**config.mk**
```make
export PLATFORM = ihp-sg13g2
export DESIGN_NAME = load_store_unit
export DESIGN_NICKNAME = d
export VERILOG_FILES = /design/src/rtl/lsu_pkg.sv /design/src/rtl/lsu_align.sv /design/src/rtl/load_store_unit.sv
export SDC_FILE = /design/constraint.sdc
export NUM_CORES = 1
export LEC_CHECK = 0
export BUFFER_PORTS_ARGS = -buffer_cell sg13g2_buf_4
export CORE_ASPECT_RATIO = 0.6
export CORE_UTILIZATION = 55
export DETAILED_ROUTE_END_ITERATION = 16
export PLACE_DENSITY = 0.91
export SKIP_LAST_GASP = 1
export SLEW_MARGIN = 10
export SYNTH_ARGS = -nofsm -noshare
export SYNTH_HDL_FRONTEND = slang
export SYNTH_HIERARCHICAL = 1
export SYNTH_SLANG_ARGS = --single-unit
```
**constraint.sdc**
```tcl
create_clock -name clk -period 4.19 [get_ports clk]
set_clock_uncertainty 0.05 [all_clocks]
set_input_delay 0.2095 -clock clk [delete_from_list [all_inputs] [get_ports clk]]
set_output_delay 0.2095 -clock clk [all_outputs]
set_load 0.02 [all_outputs]
```
**src/rtl/lsu_pkg.sv**
```systemverilog
// Shared definitions for the load/store unit: funct3 codes, FSM encoding and lane helpers.
package lsu_pkg;

    localparam logic [2:0] F3_B  = 3'b000;
    localparam logic [2:0] F3_H  = 3'b001;
    localparam logic [2:0] F3_W  = 3'b010;
    localparam logic [2:0] F3_BU = 3'b100;
    localparam logic [2:0] F3_HU = 3'b101;

    typedef enum logic [1:0] {
        ST_IDLE = 2'd0,
        ST_RD   = 2'd1,
        ST_WR   = 2'd2,
        ST_RESP = 2'd3
    } lsu_state_e;

    function automatic logic [7:0] lane_byte(input logic [31:0] w, input logic [1:0] lane);
        logic [7:0] b;
        case (lane)
            2'd0:    b = w[7:0];
            2'd1:    b = w[15:8];
            2'd2:    b = w[23:16];
            default: b = w[31:24];
        endcase
        return b;
    endfunction

    function automatic logic [15:0] lane_half(input logic [31:0] w, input logic hi);
        return hi ? w[31:16] : w[15:0];
    endfunction

    // Stores have no unsigned forms; halves need even, words need 4-byte alignment.
    function automatic logic req_bad(input logic we, input logic [2:0] f3, input logic [1:0] lo);
        logic bad;
        case (f3)
            F3_B:    bad = 1'b0;
            F3_BU:   bad = we;
            F3_H:    bad = lo[0];
            F3_HU:   bad = we | lo[0];
            F3_W:    bad = (lo != 2'b00);
            default: bad = 1'b1;
        endcase
        return bad;
    endfunction

endpackage

```
**src/rtl/lsu_align.sv**
```systemverilog
// Byte-lane datapath: load extraction with sign/zero extension and sub-word store merge.
module lsu_align
    import lsu_pkg::*;
(
    input  logic [2:0]  funct3_i,
    input  logic [1:0]  lane_i,
    input  logic [31:0] word_i,
    input  logic [31:0] store_data_i,
    output logic [31:0] load_data_o,
    output logic [31:0] store_word_o
);

    logic [7:0]  sel_byte;
    logic [15:0] sel_half;

    assign sel_byte = lane_byte(word_i, lane_i);
    assign sel_half = lane_half(word_i, lane_i[1]);

    always_comb begin
        load_data_o = word_i;
        case (funct3_i)
            F3_B:    load_data_o = {{24{sel_byte[7]}}, sel_byte};
            F3_BU:   load_data_o = {24'h0, sel_byte};
            F3_H:    load_data_o = {{16{sel_half[15]}}, sel_half};
            F3_HU:   load_data_o = {16'h0, sel_half};
            default: load_data_o = word_i;
        endcase
    end

    always_comb begin
        store_word_o = word_i;
        case (funct3_i)
            F3_B: begin
                case (lane_i)
                    2'd0:    store_word_o[7:0]   = store_data_i[7:0];
                    2'd1:    store_word_o[15:8]  = store_data_i[7:0];
                    2'd2:    store_word_o[23:16] = store_data_i[7:0];
                    default: store_word_o[31:24] = store_data_i[7:0];
                endcase
            end
            F3_H: begin
                if (lane_i[1]) store_word_o[31:16] = store_data_i[15:0];
                else           store_word_o[15:0]  = store_data_i[15:0];
            end
            default: store_word_o = store_data_i;
        endcase
    end

endmodule

```
**src/rtl/load_store_unit.sv**
```systemverilog
// RV32I load/store initiator for a word-only data memory; sub-word stores use read-modify-write.
//  state | meaning
//  IDLE  | ready for a request
//  RD    | memory read of the addressed word
//  WR    | single-cycle memory write
//  RESP  | one-cycle response pulse
module load_store_unit
    import lsu_pkg::*;
#(
    parameter int ADDR_W = 9,
    parameter int DATA_W = 32
) (
    input  logic              clk,
    input  logic              rst,
    input  logic              req_valid,
    output logic              req_ready,
    input  logic              req_we,
    input  logic [2:0]        req_funct3,
    input  logic [ADDR_W-1:0] req_addr,
    input  logic [DATA_W-1:0] req_wdata,
    output logic              resp_valid,
    output logic [DATA_W-1:0] resp_rdata,
    output logic              resp_err,
    output logic              MemRead,
    output logic              MemWrite,
    output logic [ADDR_W-1:0] addr,
    output logic [DATA_W-1:0] write_data,
    input  logic [DATA_W-1:0] read_data
);

    lsu_state_e        state_q, state_d;
    logic              we_q, we_d;
    logic [2:0]        f3_q, f3_d;
    logic [1:0]        lane_q, lane_d;
    logic [DATA_W-1:0] wdata_q, wdata_d;
    logic              mem_read_q, mem_read_d;
    logic              mem_write_q, mem_write_d;
    logic              resp_valid_q, resp_valid_d;
    logic              resp_err_q, resp_err_d;
    logic [ADDR_W-1:0] addr_q, addr_d;
    logic [DATA_W-1:0] wr_word_q, wr_word_d;
    logic [DATA_W-1:0] rdata_q, rdata_d;
    logic [31:0]       load_word, merged_word;

    lsu_align u_align (
        .funct3_i     (f3_q),
        .lane_i       (lane_q),
        .word_i       (read_data),
        .store_data_i (wdata_q),
        .load_data_o  (load_word),
        .store_word_o (merged_word)
    );

    assign req_ready  = (state_q == ST_IDLE) && !rst;
    assign resp_valid = resp_valid_q;
    assign resp_err   = resp_err_q;
    assign resp_rdata = rdata_q;
    // Memory-side outputs come straight from flops so they never glitch within a cycle.
    assign MemRead    = mem_read_q;
    assign MemWrite   = mem_write_q;
    assign addr       = addr_q;
    assign write_data = wr_word_q;

    always_comb begin
        state_d      = state_q;
        we_d         = we_q;
        f3_d         = f3_q;
        lane_d       = lane_q;
        wdata_d      = wdata_q;
        addr_d       = addr_q;
        wr_word_d    = wr_word_q;
        rdata_d      = rdata_q;
        mem_read_d   = 1'b0;
        mem_write_d  = 1'b0;
        resp_valid_d = 1'b0;
        resp_err_d   = 1'b0;
        case (state_q)
            ST_IDLE: begin
                if (req_valid && req_ready) begin
                    we_d    = req_we;
                    f3_d    = req_funct3;
                    lane_d  = req_addr[1:0];
                    wdata_d = req_wdata;
                    if (req_bad(req_we, req_funct3, req_addr[1:0])) begin
                        state_d      = ST_RESP;
                        resp_valid_d = 1'b1;
                        resp_err_d   = 1'b1;
                    end else begin
                        addr_d = {req_addr[ADDR_W-1:2], 2'b00};
                        if (req_we && req_funct3 == F3_W) begin
                            state_d     = ST_WR;
                            mem_write_d = 1'b1;
                            wr_word_d   = req_wdata;
                        end else begin
                            state_d    = ST_RD;
                            mem_read_d = 1'b1;
                        end
                    end
                end
            end
            ST_RD: begin
                if (we_q) begin
                    state_d     = ST_WR;
                    mem_write_d = 1'b1;
                    wr_word_d   = merged_word;
                end else begin
                    state_d      = ST_RESP;
                    resp_valid_d = 1'b1;
                    rdata_d      = load_word;
                end
            end
            ST_WR: begin
                state_d      = ST_RESP;
                resp_valid_d = 1'b1;
            end
            default: state_d = ST_IDLE;
        endcase
    end

    always_ff @(posedge clk or posedge rst) begin
        if (rst) begin
            state_q      <= ST_IDLE;
            we_q         <= 1'b0;
            f3_q         <= 3'b000;
            lane_q       <= 2'b00;
            wdata_q      <= '0;
            addr_q       <= '0;
            wr_word_q    <= '0;
            rdata_q      <= '0;
            mem_read_q   <= 1'b0;
            mem_write_q  <= 1'b0;
            resp_valid_q <= 1'b0;
            resp_err_q   <= 1'b0;
        end else begin
            state_q      <= state_d;
            we_q         <= we_d;
            f3_q         <= f3_d;
            lane_q       <= lane_d;
            wdata_q      <= wdata_d;
            addr_q       <= addr_d;
            wr_word_q    <= wr_word_d;
            rdata_q      <= rdata_d;
            mem_read_q   <= mem_read_d;
            mem_write_q  <= mem_write_d;
            resp_valid_q <= resp_valid_d;
            resp_err_q   <= resp_err_d;
        end
    end

endmodule

```
==> results.yml, run 1 <==
outcome:
  status: "complete, but fails checks"
  violations: "fanout limit"
floorplan:
  core_area_sq_um: 19400
  chipHeight_um: 145
  die_area_sq_um: 31800
  io_pins: 158
  initial_core_util_pct: 57.4
  taps: 0
  die_w_um: 219
  core.rowCount: 28
finish:
  drive_above_1_share_pct: 27.6
  area_growth_pct: 40.7
  num-fill-cells: 633
  nets: 883
  diodes: 0
sta:
  drv_fanout: 1
  slew_headroom_pct: 78.7
  finalCriticalPeriod_ns: 2.20
  finalCritPeriodShare_pct: 52.4
  fmax_mhz: 455
  hold_viol_final: 0
  tightest_slew_ns: 0.534
  whs_ns: 0.0318
  finalMaxSlewViolations: 0
  worst_slack_ns: 1.99
  rsz0062_at_grt: "no"
  finalSetupTns_ns: 0
  setup_violations: 0
setup_path:
  worstRegToRegCells: 7
  startpoint_type: "flip-flop"
  cp.arrival_ns: 2.39
  cp.required_ns: 4.38
  critPathCaptureType: "flip-flop"
  r2r_end: "write_data[16]"
  cp_max_fo: 8
  r2r_slack_ns: 1.99
  startpoint: "state_q[0]"
  crit_end: "write_data[16]"
  crit_type: "reg2reg"
  r2r_start: "state_q[0]"
placed_design:
  pre_cts_ws_ns: 2.06
  place_congestion: 0.558
  hpwlAfterDp_um: 21000
  io_buffers: 155
routing:
  drt_iter0_drc: 454
  firstDrtPassIters: 5
  drt_wl_total_um: 29400
  dr_total_vias: 5389
  postRouteAntennaNets: 0
  vias_per_cell: 6.62
  wire_per_inst_um: 36.1
  drc: 0
clock_tree:
  cts_resized: 0
  cts_buffer_depth: 3
  path_clk_slew_ns: 0.02
  clk_latency_ns: 0.37
  cts_made_buffers: 49
  cts_root_buffer: "buf_8"
  cts_setup_buffers: 0
  cts_sinks: 115
  cts_tree: "done"
  hold_buffers: 43
  h-tree-depth: 5
run:
  cap_violations: 0
synthesis:
  yosys_warnings: 4
  postSynthCellCount: 531
  yosys.area.top_type: "dfrbpq_1"
  synth_top_area_share_pct: 50.6
  synth_seq_area_share_pct: 50.6
  synth-main-ff-cell: "dfrbpq_1"
  syn_area_per_cell_sq_um: 21.0
  synth_cell_types: 28
  syn_area_sq_um: 11100
  synth_common_cells: "mux2_1, dfrbpq_1, nand2_1"
  synth-seq-cells: 115
  synth.most_common_cell: "mux2_1"
  synth.top_cells.by_area: "dfrbpq_1, mux2_1, nand2_1"
global_route:
  globalRouteTotalUtil_pct: 12.3
  grt_pass1_wl_um: 44100
  first_global_vias: 5619
  grt_max_degree: 17
  antenna_found_initial: 0
  grt_overflow: 0
hold_path:
  hp-class: "in2reg"
power_and_ir_drop:
  vdd_drop_max_uv: 10300
  power_density_nw_per_um2: 412
  leakagePower_uw: 0.415
## how the worst min path moves through the flow
stage	start	endpoint	slack, ns	depth (start not counted)
finish	req_addr[0]	lane_q[0]	0.03	2
detailed placement	wdata_q[20]	wdata_q[20]	0.26	1
floorplan	state_q[0]	state_q[0]	0.24	1
global placement	state_q[0]	state_q[0]	0.25	1
CTS	req_wdata[24]	wdata_q[24]	0.02	2
global route	req_addr[0]	lane_q[0]	0.01	2
## metal layers
| metal | wire, um | up-vias | global-route usage (%) |
|---|---|---|---|
| Metal5 | 37 | - | 0 |
| Metal3 | 13200 | 234 | 19.3 |
| Metal2 | 15000 | 2608 | 30.8 |
| Metal4 | 1160 | 6 | 0.250 |
| Metal1 | - | 2541 | - |
## kinds of logic (layout without fill, tap and decap cells)
kind of cell	after synthesis	in the layout	share of synthesized area, %
AND/OR/NAND/NOR	131	131	9.97
flip-flops	115	115	50.6
multiplexers	181	181	29.7
buffers and inverters	40	322	4.06
AO/OA/AOI/OAI	63	63	5.63
other	1	2	0.0651
## critical path, cell delays in order (launching register included)
cell and delay [ns]:
dfrbpq_1 0.24, nor2b_1 0.47, a22oi_1 0.19, a21oi_2 0.22, buf_1 0.20, buf_1 0.23, buf_1 0.25, mux2_1 0.21
## final cells by class
class                   count  area, sq um  share of cell area [%]
tie cells                   2         14.5                  0.0926
repair buffers            256         3380                    21.6
clock inverters            13         70.8                   0.451
flip-flops and latches    115         5630                    35.9
clock buffers              49         1500                    9.59
inverters                   4         21.8                   0.139
multi-input cells         375         5050                    32.2
## through the flow
stage	instances	utilization, %	cell area, sq um	power (uW)
floorplan	532	-	11100	3970
global placement	708	69.0	13400	4650
detailed placement	708	69.0	13400	4740
CTS	813	80.7	15700	6400
global route	814	80.8	15700	6720
finish	814	80.8	15700	6450
## power by group
group | switching [uW] | total [uW] | internal (uW)
Combinational | 1090 | 2320 | 1230
Clock | 468 | 1610 | 1140
Sequential | 283 | 2520 | 2240
Total | 1840 | 6450 | 4610
## cell usage in the layout (no fill, tap or decap), types with 4 or more instances in the layout
cell type      netlist  final
buf_4                4    155
dlygate4sd3_1        0     44
a22oi_1             25     25
nand2_2             10     10
mux2_1             176    176
nand3_1             11     11
or2_1                4      4
nand2b_1            16     16
nor3_1               4      4
mux2_2               4      4
inv_1                4     17
nor2b_1              5      5
buf_8                5     33
buf_1               15     57
nor2_2               4      4
buf_16               1     16
o21ai_1             34     34
nor2_1               5      5
dfrbpq_1           115    115
nand2_1             68     68
## state kept, by name (all words and copies together), names as in the netlist
signal      count
resp_rdata     32
we_q            1
lane_q          2
MemWrite        1
state_q         2
f3_q            3
resp_err        1
write_data     32
addr            7
resp_valid      1
MemRead         1
wdata_q        32
Note: power is estimated with default switching activity, not from simulation.
==> inputs of run 2 (changes only) <==
==> constraint.sdc (replaced) <==
create_clock -name clk -period 2.1 [get_ports clk]
set_clock_uncertainty 0.05 [all_clocks]
set_input_delay 0.105 -clock clk [delete_from_list [all_inputs] [get_ports clk]]
set_output_delay 0.105 -clock clk [all_outputs]
set_load 0.02 [all_outputs]
==> run 2 against run 1 <==
- the run still ends with fanout limit unresolved
- count of clock-buffer cells in the layout did not move
- worst setup slack got worse by 1.6 ns
- clock power is 98% higher
- critical path type unchanged
- largest cell class unchanged
==> results.yml, run 2 (synthesized netlist as in run 1, its figures left out) <==
global_route:
  grt_pass1_wl_um: 47900
  grt_max_degree: 17
  first_global_vias: 5959
  grt_overflow: 0
  globalRouteTotalUtil_pct: 13.5
  antenna_found_initial: 0
floorplan:
  die_w_um: 219
  io_pins: 158
  taps: 0
  die_area_sq_um: 31800
  core_area_sq_um: 19400
  core.rowCount: 28
  chipHeight_um: 145
  initial_core_util_pct: 57.4
finish:
  diodes: 0
  final_common_cell: "mux2_1"
  nets: 909
  final_cell_mix: "mux2_1, buf_4, dfrbpq_1, nand2_1, dlygate4sd3_1"
  final_cells: 840
  drive_above_1_share_pct: 27.7
  num-fill-cells: 596
  area_growth_pct: 44.2
sta:
  hold_viol_final: 0
  tightest_slew_ns: 0.599
  finalCritPeriodShare_pct: 83.7
  finalMaxSlewViolations: 0
  rsz0062_at_grt: "no"
  drv_fanout: 1
  finalSetupTns_ns: 0
  finalCriticalPeriod_ns: 1.76
  slew_headroom_pct: 76.1
  worst_slack_ns: 0.343
  setup_violations: 0
  fmax_mhz: 569
setup_path:
  crit_type: "reg2reg"
  cp.required_ns: 2.29
  cp.arrival_ns: 1.95
  startpoint_type: "flip-flop"
  cp_max_fo: 8
  critPathCaptureType: "flip-flop"
clock_tree:
  cts_buffer_depth: 3
  cts_tree: "done"
  cts_root_buffer: "buf_8"
  cts_resized: 0
  cts_sinks: 115
  h-tree-depth: 5
  path_clk_slew_ns: 0.03
  cts_made_buffers: 49
  hold_buffers: 63
  clk_latency_ns: 0.37
  cts_setup_buffers: 0
routing:
  postRouteAntennaNets: 0
  firstDrtPassIters: 4
  drc: 0
  dr_total_vias: 5766
  vias_per_cell: 6.86
  drt_iter0_drc: 709
  drt_wl_total_um: 32400
  wire_per_inst_um: 38.6
hold_path:
  hp-class: "in2reg"
run:
  cap_violations: 0
power_and_ir_drop:
  power_density_nw_per_um2: 812
  leakagePower_uw: 0.401
  vdd_drop_max_uv: 8710
  power.total_uw: 13100
outcome:
  violations: "fanout limit"
  status: "complete, but fails checks"
placed_design:
  placedCellCount: 713
  io_buffers: 155
  hpwlAfterDp_um: 21300
  place_congestion: 0.576
  pre_cts_ws_ns: 0.522
-- run 2: final cells by class --
type	count	area, sq um	area share [%]
clock inverter	13	70.8	0.440
clock buffer	49	1500	9.36
tie	2	14.5	0.0903
sequential	115	5630	35.1
multi-input combinational	375	5050	31.4
timing repair buffer	282	3770	23.5
inverter	4	23.6	0.147
-- run 2: worst paths after layout --
path / start / slack, ns / to / depth (start not counted)
worst min-delay path: read_data[29] / 0.02 / resp_rdata[29] / 4
max in group asynchronous: rst / 0.93 / addr[5] / 6
worst min register to register: resp_rdata[19] / 0.27 / resp_rdata[19] / 1
worst max register to register: lane_q[1] / 0.34 / write_data[10] / 8
worst max-delay path: lane_q[1] / 0.34 / write_data[10] / 8
min in group asynchronous: rst / 0.35 / wdata_q[31] / 3
-- run 2: power breakdown --
group          switching [uW]  internal, uW
sequential                598          4470
clock                     921          2270
combinational            2300          2500
-- run 2: per-layer routing --
layer   vias up  track usage [%]  wire (um)
Metal1     2597                -          -
Metal2     2755             32.8      15600
Metal3      388             21.3      14200
Metal4       26             1.32       2450
Metal5        -           0.0328        184
-- run 2: worst max-delay path, stage by stage (launching register included) --
cell	delay, ns
dfrbpq_1	0.26
buf_1	0.18
buf_1	0.19
inv_1	0.11
a21oi_1	0.33
a22oi_1	0.18
nand2_1	0.09
mux2_1	0.13
mux2_1	0.10
-- run 2: metrics by stage --
| step | hold WS, ns | cell area (sq um) | utilization (%) |
|---|---|---|---|
| floorplan | 0.178 | 11200 | - |
| global placement | 0.250 | 13400 | 69.2 |
| detailed placement | 0.257 | 13400 | 69.2 |
| CTS | 0.00350 | 16000 | 82.6 |
| global route | 0.00530 | 16100 | 82.8 |
| finish | 0.0228 | 16100 | 82.8 |
==> inputs of run 3 (changes only) <==
==> constraint.sdc (replaced) <==
create_clock -name clk -period 1.62 [get_ports clk]
set_clock_uncertainty 0.05 [all_clocks]
set_input_delay 0.081 -clock clk [delete_from_list [all_inputs] [get_ports clk]]
set_output_delay 0.081 -clock clk [all_outputs]
set_load 0.02 [all_outputs]
==> run 3 against run 2 <==
- the flow still finishes with violations (fanout limit)
- sequential power up 29%
- cell count up 2.0%
- core utilization increased by 1.4 points
- clock power increased by 30%
- hold slack improved by 0.0060 ns
- worst setup slack worse by 0.31 ns
- routed wire length fell by 1.6%
- non-clock buffer count is 17 higher
- cell area increased by 1.7%
- global-route usage down 0.37 points
- critical endpoint is now resp_rdata[19]
- largest power group unchanged
==> results.yml, run 3 (synthesized netlist as in run 1, its figures left out) <==
clock_tree:
  cts_sinks: 115
  clk_latency_ns: 0.36
  cts_root_buffer: "buf_8"
  h-tree-depth: 5
  cts_buffer_depth: 3
  path_clk_slew_ns: 0.02
  cts_tree: "done"
  cts_made_buffers: 49
run:
  cap_violations: 0
sta:
  fmax_mhz: 628
  whs_ns: 0.0289
  finalSetupTns_ns: 0
  finalCritPeriodShare_pct: 98.2
  slew_headroom_pct: 83.8
  finalCriticalPeriod_ns: 1.59
  setup_violations: 0
  finalMaxSlewViolations: 0
  tightest_slew_ns: 0.405
  drv_fanout: 1
  hold_viol_final: 0
global_route:
  grt_max_degree: 17
  globalRouteTotalUtil_pct: 13.1
  first_global_vias: 5994
  antenna_found_initial: 0
  grt_pass1_wl_um: 47200
  grt_overflow: 0
setup_path:
  cp.required_ns: 1.81
  cp_max_fo: 8
  cp.arrival_ns: 1.79
  critPathCaptureType: "flip-flop"
  startpoint_type: "flip-flop"
  r2r_slack_ns: 0.03
  crit_type: "reg2reg"
outcome:
  status: "complete, but fails checks"
  violations: "fanout limit"
routing:
  firstDrtPassIters: 5
  drc: 0
  postRouteAntennaNets: 0
  drt_iter0_drc: 565
  wire_per_inst_um: 37.2
  dr_total_vias: 5756
  drt_wl_total_um: 31900
  vias_per_cell: 6.72
placed_design:
  place_congestion: 0.551
  hpwlAfterDp_um: 21300
  io_buffers: 155
  placed_area_sq_um: 13500
floorplan:
  core.rowCount: 28
  chipHeight_um: 145
  initial_core_util_pct: 57.4
  taps: 0
  io_pins: 158
  die_area_sq_um: 31800
  die_w_um: 219
  core_area_sq_um: 19400
finish:
  drive_above_1_share_pct: 28.1
  num-fill-cells: 559
  final_cell_mix: "mux2_1, buf_4, dfrbpq_1, dlygate4sd3_1, nand2_1"
  design_area_sq_um: 16300
  area_growth_pct: 46.7
  fin_util_pct: 84.2
  diodes: 0
  final_common_cell: "mux2_1"
  nets: 926
power_and_ir_drop:
  swShare_pct: 29.0
  p_sw_uw: 4900
  pwr-share-seq_pct: 38.6
  leakagePower_uw: 0.392
  power.total_uw: 16900
  vdd_drop_max_uv: 28300
  power_density_nw_per_um2: 1040
  combPwrFrac_pct: 36.9
  p_clk_share_pct: 24.5
  intPower_uw: 12000
hold_path:
  hp-class: "in2reg"
-- run 3: path summary, 6_finish.rpt --
path,startpoint,to,cells after the start
worst max-delay path,f3_q[0],resp_rdata[19],7
worst min-delay path,read_data[17],resp_rdata[17],4
worst max register to register,f3_q[0],resp_rdata[19],7
worst min register to register,wdata_q[27],wdata_q[27],1
max in group asynchronous,rst,wdata_q[14],5
min in group asynchronous,rst,wdata_q[23],3
-- run 3: timing repair --
| action | 4_1_cts | 5_1_grt |
|---|---|---|
| resized for setup | 0 | 5 |
| endpoints found under the setup margin | 0 | 15 |
| hold endpoints to repair | 109 | 1 |
| hold buffers | 75 | 1 |
| setup buffers | 0 | 1 |
-- run 3: cell type report --
| cell class | instances | area (sq um) | share of cell area, % |
|---|---|---|---|
| clock buffer | 49 | 1500 | 9.20 |
| sequential | 115 | 5630 | 34.5 |
| multi-input combinational | 375 | 5070 | 31.0 |
| clock inverter | 13 | 70.8 | 0.433 |
| tie | 2 | 14.5 | 0.0888 |
| inverter | 4 | 23.6 | 0.144 |
| timing repair buffer | 299 | 4030 | 24.6 |
-- run 3: per-stage QoR --
stage / std cells / setup WS [ns]
after floorplan: 532 / 0.273
after global placement: 718 / 0.179
after detailed placement: 718 / 0.127
after CTS: 855 / 0.102
after global routing: 857 / -0.0150
final: 857 / 0.0287
-- run 3: critical path, cell delays in order (launching register included) --
cell and delay [ns]:
dfrbpq_1 0.28, buf_2 0.18, buf_1 0.17, nand3b_1 0.15
and2_1 0.18, buf_1 0.24, nand2_1 0.10, mux2_1 0.12
-- run 3: power groups by stage --
stage	registers, uW	logic (uW)	clock network [uW]
CTS	6480	6030	4100
detailed placement	6480	5830	0
finish	6540	6240	4150
global placement	6450	5630	0
global route	6630	6600	4330
floorplan	6710	3550	0
-- run 3: metal layers --
layer   up-vias  global-route usage (%)  routed length [um]  share of wire, %
Metal1     2628                       -                   -                 -
Metal2     2704                    32.2               15100                48
Metal3      393                    20.7               13800                43
Metal4       31                   0.887                2800               8.8
Metal5        -                       0                 148              0.46
